<file path="src/rtl/regfile_bypass_sb_pkg.sv">
// Shared definitions for the bypassing register file with load scoreboard.
// Contents:
//   - default widths and register counts used as parameter defaults
//   - REG_ZERO: index of the hardwired zero register
//   - SP_IDX_DEF / SP_RESET_DEF: stack pointer index and its reset value
//   - reg_implemented(): true for an address that maps to writable storage
package regfile_bypass_sb_pkg;

  localparam int DATA_W_DEF   = 32;
  localparam int ADDR_W_DEF   = 5;
  localparam int NUM_REGS_DEF = 32;
  localparam int unsigned REG_ZERO = 0;
  localparam int SP_IDX_DEF   = 29;
  localparam int SP_RESET_DEF = 252;

  // Address 0 is the zero register and addresses past the last implemented
  // register have no storage; neither may be written, marked or read.
  function automatic logic reg_implemented(input int unsigned addr,
                                           input int unsigned num_regs);
    return (addr != REG_ZERO) && (addr < num_regs);
  endfunction

endpackage

</file>
<file path="src/rtl/regfile_bypass_sb_if.sv">
// Bundle of read, write and scoreboard signals of the register file.
// Protocol: no handshake. Read address in, read data/busy out in the same
// cycle (combinational). Write and mark enables are single-cycle qualifiers
// sampled on the rising clock edge; there is no backpressure.
// Modports:
//   master - decode/writeback side (drives addresses, enables, data)
//   slave  - register file (drives read data, busy bits, wr_conflict)
interface regfile_bypass_sb_if
  import regfile_bypass_sb_pkg::*;
#(
  parameter int DATA_W = DATA_W_DEF,
  parameter int ADDR_W = ADDR_W_DEF
);
  logic [ADDR_W-1:0] rd_addrA;
  logic [ADDR_W-1:0] rd_addrB;
  logic [DATA_W-1:0] rd_dataA;
  logic [DATA_W-1:0] rd_dataB;
  logic              rd_busyA;
  logic              rd_busyB;
  logic              wr0_en;
  logic [ADDR_W-1:0] wr0_addr;
  logic [DATA_W-1:0] wr0_data;
  logic              wr1_en;
  logic [ADDR_W-1:0] wr1_addr;
  logic [DATA_W-1:0] wr1_data;
  logic              mark_en;
  logic [ADDR_W-1:0] mark_addr;
  logic              wr_conflict;

  modport master (
    output rd_addrA, rd_addrB,
    input  rd_dataA, rd_dataB, rd_busyA, rd_busyB,
    output wr0_en, wr0_addr, wr0_data,
    output wr1_en, wr1_addr, wr1_data,
    output mark_en, mark_addr,
    input  wr_conflict
  );

  modport slave (
    input  rd_addrA, rd_addrB,
    output rd_dataA, rd_dataB, rd_busyA, rd_busyB,
    input  wr0_en, wr0_addr, wr0_data,
    input  wr1_en, wr1_addr, wr1_data,
    input  mark_en, mark_addr,
    output wr_conflict
  );
endinterface

</file>
<file path="src/rtl/regfile_scoreboard.sv">
// Per-register busy scoreboard for load-use hazard detection.
// Ports:
//   elk, nrst            clock, synchronous active-low reset
//   mark_en/mark_addr    set busy bit (load issued)
//   clr_en/clr_addr      clear busy bit (load writeback)
//   rd_addr_a/rd_addr_b  lookup addresses
//   busy_a/busy_b        combinational busy bits for the lookups
module regfile_scoreboard
  import regfile_bypass_sb_pkg::*;
#(
  parameter int ADDR_W   = ADDR_W_DEF,
  parameter int NUM_REGS = NUM_REGS_DEF,
  parameter int BYPASS   = 1
) (
  input  logic              elk,
  input  logic              nrst,
  input  logic              mark_en,
  input  logic [ADDR_W-1:0] mark_addr,
  input  logic              clr_en,
  input  logic [ADDR_W-1:0] clr_addr,
  input  logic [ADDR_W-1:0] rd_addr_a,
  input  logic [ADDR_W-1:0] rd_addr_b,
  output logic              busy_a,
  output logic              busy_b
);

  logic [NUM_REGS-1:0] busy_q;
  logic [NUM_REGS-1:0] busy_d;

  always_comb begin
    busy_d = busy_q;
    if (clr_en && reg_implemented(32'(clr_addr), NUM_REGS)) begin
      busy_d[clr_addr] = 1'b0;
    end
    // Applied after the clear so a new load issued on the same edge wins.
    if (mark_en && reg_implemented(32'(mark_addr), NUM_REGS)) begin
      busy_d[mark_addr] = 1'b1;
    end
  end

  always_ff @(posedge elk) begin
    if (!nrst) begin
      busy_q <= '0;
    end else begin
      busy_q <= busy_d;
    end
  end

  // A writeback landing this cycle already resolves the hazard, unless a new
  // load to the same register is being issued at the same time.
  function automatic logic busy_lookup(input logic [ADDR_W-1:0] a);
    logic b;
    b = 1'b0;
    if (reg_implemented(32'(a), NUM_REGS)) begin
      b = busy_q[a];
      if ((BYPASS != 0) && clr_en && (clr_addr == a) &&
          !(mark_en && (mark_addr == a))) begin
        b = 1'b0;
      end
    end
    return b;
  endfunction

  always_comb begin
    busy_a = busy_lookup(rd_addr_a);
    busy_b = busy_lookup(rd_addr_b);
  end

endmodule

</file>
<file path="src/rtl/regfile_bypass_sb.sv">
// Integer register file: two combinational read ports, two clocked write
// ports (wr0 = ALU writeback, wr1 = load writeback), write-to-read bypass,
// hardwired zero register, stack pointer preset on reset and a busy
// scoreboard for load-use hazards.
// Ports:
//   elk   clock, all state updates on the rising edge
//   nrst  synchronous active-low reset
//   bus   regfile_bypass_sb_if.slave: read/write/mark signals, wr_conflict
module regfile_bypass_sb
  import regfile_bypass_sb_pkg::*;
#(
  parameter int DATA_W   = DATA_W_DEF,
  parameter int ADDR_W   = ADDR_W_DEF,
  parameter int NUM_REGS = NUM_REGS_DEF,
  parameter int SP_IDX   = SP_IDX_DEF,
  parameter int SP_RESET = SP_RESET_DEF,
  parameter int BYPASS   = 1
) (
  input logic                 elk,
  input logic                 nrst,
  regfile_bypass_sb_if.slave  bus
);

  logic              wr0_en;
  logic [ADDR_W-1:0] wr0_addr;
  logic [DATA_W-1:0] wr0_data;
  logic              wr1_en;
  logic [ADDR_W-1:0] wr1_addr;
  logic [DATA_W-1:0] wr1_data;
  logic              wr0_ok;
  logic              wr1_ok;

  logic [DATA_W-1:0] regs_q [NUM_REGS];
  logic [DATA_W-1:0] regs_d [NUM_REGS];
  logic              conflict_q;
  logic              conflict_d;

  assign wr0_en   = bus.wr0_en;
  assign wr0_addr = bus.wr0_addr;
  assign wr0_data = bus.wr0_data;
  assign wr1_en   = bus.wr1_en;
  assign wr1_addr = bus.wr1_addr;
  assign wr1_data = bus.wr1_data;

  assign wr0_ok = wr0_en && reg_implemented(32'(wr0_addr), NUM_REGS);
  assign wr1_ok = wr1_en && reg_implemented(32'(wr1_addr), NUM_REGS);

  // Write arbitration: wr1 first, wr0 second, so on a collision the ALU
  // result is what lands in storage.
  always_comb begin
    regs_d = regs_q;
    if (wr1_ok) begin
      regs_d[wr1_addr] = wr1_data;
    end
    if (wr0_ok) begin
      regs_d[wr0_addr] = wr0_data;
    end
  end

  assign conflict_d = wr0_ok && wr1_ok && (wr0_addr == wr1_addr);

  always_ff @(posedge elk) begin
    if (!nrst) begin
      for (int i = 0; i < NUM_REGS; i++) begin
        regs_q[i] <= (i == SP_IDX) ? DATA_W'(SP_RESET) : '0;
      end
      conflict_q <= 1'b0;
    end else begin
      regs_q     <= regs_d;
      conflict_q <= conflict_d;
    end
  end

  assign bus.wr_conflict = conflict_q;

  // Read mux: zero/unimplemented first so an out-of-range address never
  // indexes storage; forwarding ignores nrst because it only affects storage.
  function automatic logic [DATA_W-1:0] read_port(input logic [ADDR_W-1:0] a);
    logic [DATA_W-1:0] r;
    r = '0;
    if (reg_implemented(32'(a), NUM_REGS)) begin
      if ((BYPASS != 0) && wr0_en && (wr0_addr == a)) begin
        r = wr0_data;
      end else if ((BYPASS != 0) && wr1_en && (wr1_addr == a)) begin
        r = wr1_data;
      end else begin
        r = regs_q[a];
      end
    end
    return r;
  endfunction

  always_comb begin
    bus.rd_dataA = read_port(bus.rd_addrA);
    bus.rd_dataB = read_port(bus.rd_addrB);
  end

  regfile_scoreboard #(
    .ADDR_W   (ADDR_W),
    .NUM_REGS (NUM_REGS),
    .BYPASS   (BYPASS)
  ) u_scoreboard (
    .elk       (elk),
    .nrst      (nrst),
    .mark_en   (bus.mark_en),
    .mark_addr (bus.mark_addr),
    .clr_en    (wr1_en),
    .clr_addr  (wr1_addr),
    .rd_addr_a (bus.rd_addrA),
    .rd_addr_b (bus.rd_addrB),
    .busy_a    (bus.rd_busyA),
    .busy_b    (bus.rd_busyB)
  );

endmodule

</file>
<file path="src/flat_wrapper.sv">
// flat-port wrapper written by rule: the top's interface ports become plain ports
module regfile_bypass_sb_flat import regfile_bypass_sb_pkg::*;
#(
  parameter int DATA_W   = DATA_W_DEF,
  parameter int ADDR_W   = ADDR_W_DEF,
  parameter int NUM_REGS = NUM_REGS_DEF,
  parameter int SP_IDX   = SP_IDX_DEF,
  parameter int SP_RESET = SP_RESET_DEF,
  parameter int BYPASS   = 1
)
  (elk, nrst, bus_rd_addrA, bus_rd_addrB, bus_rd_dataA, bus_rd_dataB, bus_rd_busyA, bus_rd_busyB, bus_wr0_en, bus_wr0_addr, bus_wr0_data, bus_wr1_en, bus_wr1_addr, bus_wr1_data, bus_mark_en, bus_mark_addr, bus_wr_conflict);
  regfile_bypass_sb_if #(.DATA_W(DATA_W), .ADDR_W(ADDR_W)) bus_i ();
  input logic elk;
  input logic nrst;
  input wire logic [$bits(bus_i.rd_addrA)-1:0] bus_rd_addrA;
  input wire logic [$bits(bus_i.rd_addrB)-1:0] bus_rd_addrB;
  output wire logic [$bits(bus_i.rd_dataA)-1:0] bus_rd_dataA;
  output wire logic [$bits(bus_i.rd_dataB)-1:0] bus_rd_dataB;
  output wire logic [$bits(bus_i.rd_busyA)-1:0] bus_rd_busyA;
  output wire logic [$bits(bus_i.rd_busyB)-1:0] bus_rd_busyB;
  input wire logic [$bits(bus_i.wr0_en)-1:0] bus_wr0_en;
  input wire logic [$bits(bus_i.wr0_addr)-1:0] bus_wr0_addr;
  input wire logic [$bits(bus_i.wr0_data)-1:0] bus_wr0_data;
  input wire logic [$bits(bus_i.wr1_en)-1:0] bus_wr1_en;
  input wire logic [$bits(bus_i.wr1_addr)-1:0] bus_wr1_addr;
  input wire logic [$bits(bus_i.wr1_data)-1:0] bus_wr1_data;
  input wire logic [$bits(bus_i.mark_en)-1:0] bus_mark_en;
  input wire logic [$bits(bus_i.mark_addr)-1:0] bus_mark_addr;
  output wire logic [$bits(bus_i.wr_conflict)-1:0] bus_wr_conflict;
  assign bus_i.rd_addrA = bus_rd_addrA;
  assign bus_i.rd_addrB = bus_rd_addrB;
  assign bus_rd_dataA = bus_i.rd_dataA;
  assign bus_rd_dataB = bus_i.rd_dataB;
  assign bus_rd_busyA = bus_i.rd_busyA;
  assign bus_rd_busyB = bus_i.rd_busyB;
  assign bus_i.wr0_en = bus_wr0_en;
  assign bus_i.wr0_addr = bus_wr0_addr;
  assign bus_i.wr0_data = bus_wr0_data;
  assign bus_i.wr1_en = bus_wr1_en;
  assign bus_i.wr1_addr = bus_wr1_addr;
  assign bus_i.wr1_data = bus_wr1_data;
  assign bus_i.mark_en = bus_mark_en;
  assign bus_i.mark_addr = bus_mark_addr;
  assign bus_wr_conflict = bus_i.wr_conflict;
  regfile_bypass_sb #(.DATA_W(DATA_W), .ADDR_W(ADDR_W), .NUM_REGS(NUM_REGS), .SP_IDX(SP_IDX), .SP_RESET(SP_RESET), .BYPASS(BYPASS)) u_core (.elk(elk), .nrst(nrst), .bus(bus_i));
endmodule
</file>
<file path="config.mk">
export PLATFORM = ihp-sg13g2
export DESIGN_NAME = regfile_bypass_sb_flat
export DESIGN_NICKNAME = d
export VERILOG_FILES = /design/src/rtl/regfile_bypass_sb_pkg.sv /design/src/rtl/regfile_bypass_sb_if.sv /design/src/rtl/regfile_scoreboard.sv /design/src/rtl/regfile_bypass_sb.sv /design/src/flat_wrapper.sv
export SDC_FILE = /design/constraint.sdc
export NUM_CORES = 2
export LEC_CHECK = 0
export ABC_AREA = 1
export BUFFER_PORTS_ARGS = -buffer_cell sg13g2_buf_2
export CAP_MARGIN = 20
export CELL_PAD_IN_SITES_DETAIL_PLACEMENT = 1
export CELL_PAD_IN_SITES_GLOBAL_PLACEMENT = 1
export CORE_MARGIN = 22
export CORE_UTILIZATION = 54
export CTS_BUF_LIST = sg13g2_buf_16
export DETAILED_ROUTE_END_ITERATION = 16
export GPL_ROUTABILITY_DRIVEN = 0
export PLACE_DENSITY = 0.91
export SKIP_CTS_REPAIR_TIMING = 1
export SLEW_MARGIN = 20
export SYNTH_ARGS = -nofsm -noshare
export SYNTH_HDL_FRONTEND = slang
export SYNTH_HIERARCHICAL = 1
export SYNTH_SLANG_ARGS = --single-unit
</file>
<file path="constraint.sdc">
create_clock -name elk -period 3.6 [get_ports elk]
set_input_delay 0.54 -clock elk [delete_from_list [all_inputs] [get_ports elk]]
set_output_delay 0.54 -clock elk [all_outputs]
set_load 0.005 [all_outputs]
</file>
==> impl_metrics.tcl <==
set metrics [dict create \
    syn_avg_cell_area_um2 13.1 \
    multiInputGateArea_mm2 0.0685 \
    num_vias 94471 \
    worstSetupEndpointType "primary output" \
    ctsHtreeMaxLevel 5 \
    drt-metal2-wl_mm 220 \
    peakVddDrop_mv 6.56 \
    yosysTopAreaCellShare 0.355 \
    hpwl_mm 428 \
    critPathBufInv 8 \
    wl_metal3_mm 231 \
    ctsLongestPathBuffers 4 \
    fin_ws_ns 0.143 \
    cp-start-kind "input port" \
    violations "max-fanout violations" \
    rr_startpoint "u_core/regs_q[319]$_SDFF_PN0_" \
    synth_cells 10778 \
    ys_seq_elements 1024 \
    yosysTopAreaCell "dfrbpq_1" \
    die_area_mm2 0.309 \
    ios 161 \
    portBuffers 160 \
    cts_tree "done" \
    drt-total-wl_mm 556 \
    critPathSlowestCell "buf_1" \
    clkLatencyLatePin_ns 0.43 \
    cts_buffers 177 \
    fin_crit_sh 0.960 \
    regArea_mm2 0.0502 \
    yosys-top-cells-area "dfrbpq_1 (35%), a21oi_1 (17%), o21ai_1 (9.5%), nor2_1 (5.6%), nand2_1 (5.3%)" \
    drc 0 \
    routed_via_density 7.50 \
    cts.sinks 1024 \
    crit_path_cell_trace "buf_2 -> buf_1 -> buf_1 -> buf_1 -> buf_1 -> buf_1 -> buf_1 -> nand2b_1 -> nand3_1 -> nand3_1 -> nand3_1 -> nand2_1 -> nand3_1 -> a21oi_1 -> buf_2" \
    synth-seq-area-share 0.355 \
    cpMostUsedCell "buf_1" \
    cp.arrival_ns 2.92 \
    path_delay_family "buffers and inverters" \
    status "finished, violations left" \
    area_delta_synth_final_pct 8.20 \
    fin_nets 12690 \
    place_ws_ns 0.222 \
    initial_utilization 0.542 \
    drv_slew 0 \
    cp-startpoint "bus_rd_addrA[1]" \
    cap_violations 0 \
    drt-initial-drc-count 11273 \
    final.setup.tns_ns 0 \
    yosys-top-cells-count "a21oi_1 (2,710), o21ai_1 (1,485), nor2_1 (1,085)" \
    root_buffer "buf_16" \
    grt_pass1_wl_mm 774 \
    n_tap_cell 0 \
    finalSetupViolCount 0 \
    fmax_ghz 0.289 \
    core-area_mm2 0.261 \
    power.total_w 0.0304 \
    worst-endpoint-required_ns 3.06 \
    gr-usage-all-layers 0.223 \
    dpl.cell_count 12417 \
    drv_fanout 1 \
    fin_cells 12597 \
    fin_hold_ws_ns 0.309 \
    first_pass_iters 6 \
    crit_fanout 8 \
    post_drt_wl_per_cell_um 44.1 \
    hold_viol 0 \
    synthesis.area_mm2 0.141 \
    rsz0062_at_grt "false" \
    clkSlewWorstSetupHoldPaths_ns 0.02 \
    fillerInstances 19591 \
    grt-ovfl-total 0 \
    hold_class "reg -> reg" \
    critical_path_class "in -> out" \
    grt_pass1_vias 87456 \
    antenna_found_initial 1 \
    die_h_um 556 \
    die_width_um 556 \
    worstMarginPinSlew_ns 0.881 \
    dr_wl_metal4_mm 93.3 \
    finClkSkew_ns 0 \
    ant_nets 0 \
    slowest_delay_ns 0.31 \
    ys.flop_type "dfrbpq_1" \
    num_rows 135 \
    fin_crit_ns 3.46 \
    slew_headroom 0.648 \
    p_leak_nw 5900 \
    drive_above_1_share 0.0590 \
    synth_warnings 5 \
    grt_max_degree 17 \
    min_from "u_core/regs_q[906]$_SDFF_PN0_" \
    power_density_mw_per_mm2 199 \
    synthDistinctLibCells 37 \
    yosysMostFrequentCell "a21oi_1" \
]
==> path summary, 6_finish.rpt <==
check                                                endpoint  cells past startpoint  slack [ns]
worst min-delay path            u_core/regs_q[906]$_SDFF_PN0_                      2        0.31
worst max-delay path                         bus_rd_dataA[29]                     15        0.14
worst max register to register  u_core/regs_q[319]$_SDFF_PN0_                      2        2.87
worst min register to register  u_core/regs_q[906]$_SDFF_PN0_                      2        0.31
==> logic make-up (layout without fill, tap and decap cells) <==
family,count (synthesis),in the layout,synth area share
AO/OA/AOI/OAI,4484,4484,0.294
AND/OR/NAND/NOR,3336,3336,0.190
buffers and inverters,1917,2711,0.160
flip-flops,1024,1024,0.355
XOR/XNOR,14,14,0.00144
other,2,1027,0.000103
multiplexers,1,1,0.000128
==> final cells by class <==
cell class                 instances  share of cell area
timing repair buffer            1897              0.0970
tie                             1024              0.0486
antenna                            3            0.000107
multi-input combinational       7835               0.448
inverter                         637              0.0261
sequential                      1024               0.328
clock buffer                     177              0.0525
==> where the power goes <==
part / switching, W / internal (W) / total (W)
Sequential: 0.000156 / 0.0157 / 0.0159
Clock: 0.00401 / 0.00717 / 0.0112
Combinational: 0.00250 / 0.000851 / 0.00335
==> flip-flops by register name, indices dropped and copies added (netlist names) <==
register                    flops
u_core/regs_q                 992
u_core/bus.wr_conflict          1
u_core/u_scoreboard/busy_q     31
==> per-stage QoR <==
stage / instance area (um2) / utilization
final: 153000 / 0.587
after global routing: 153000 / 0.587
after CTS: 153000 / 0.587
after detailed placement: 145000 / 0.556
after global placement: 145000 / 0.556
after floorplan: 149000 / -
==> metal layers <==
layer / global-route usage / up-vias / part of all wire
Metal5: 0.00842 / - / 0.019
Metal4: 0.0740 / 728 / 0.17
Metal3: 0.338 / 9162 / 0.42
Metal2: 0.491 / 44514 / 0.40
Metal1: - / 40067 / -
==> cells in the final DEF (no fill, tap or decap), types with 21 or more instances in the layout <==
| cell type | count |
|---|---|
| a21oi_1 | 2710 |
| buf_1 | 1554 |
| o21ai_1 | 1485 |
| nor2_1 | 1085 |
| nand2_1 | 1033 |
| dfrbpq_1 | 1024 |
| tiehi | 1024 |
| nand3_1 | 686 |
| inv_1 | 534 |
| buf_2 | 295 |
| nand2b_1 | 237 |
| a22oi_1 | 196 |
| buf_16 | 177 |
| nor3_1 | 142 |
| a221oi_1 | 60 |
| inv_4 | 50 |
| inv_2 | 39 |
| nand2_2 | 36 |
| nor2b_1 | 36 |
| nor2_2 | 34 |
| buf_4 | 27 |
| a21oi_2 | 24 |
| nor3_2 | 21 |
| buf_8 | 21 |
==> worst reg2reg max path, stage delays in order, from the launching register on <==
cell and delay, ns:
dfrbpq_1 0.24, a21oi_1 0.13, a221oi_1 0.19
Note: power is estimated with default switching activity, not from simulation.
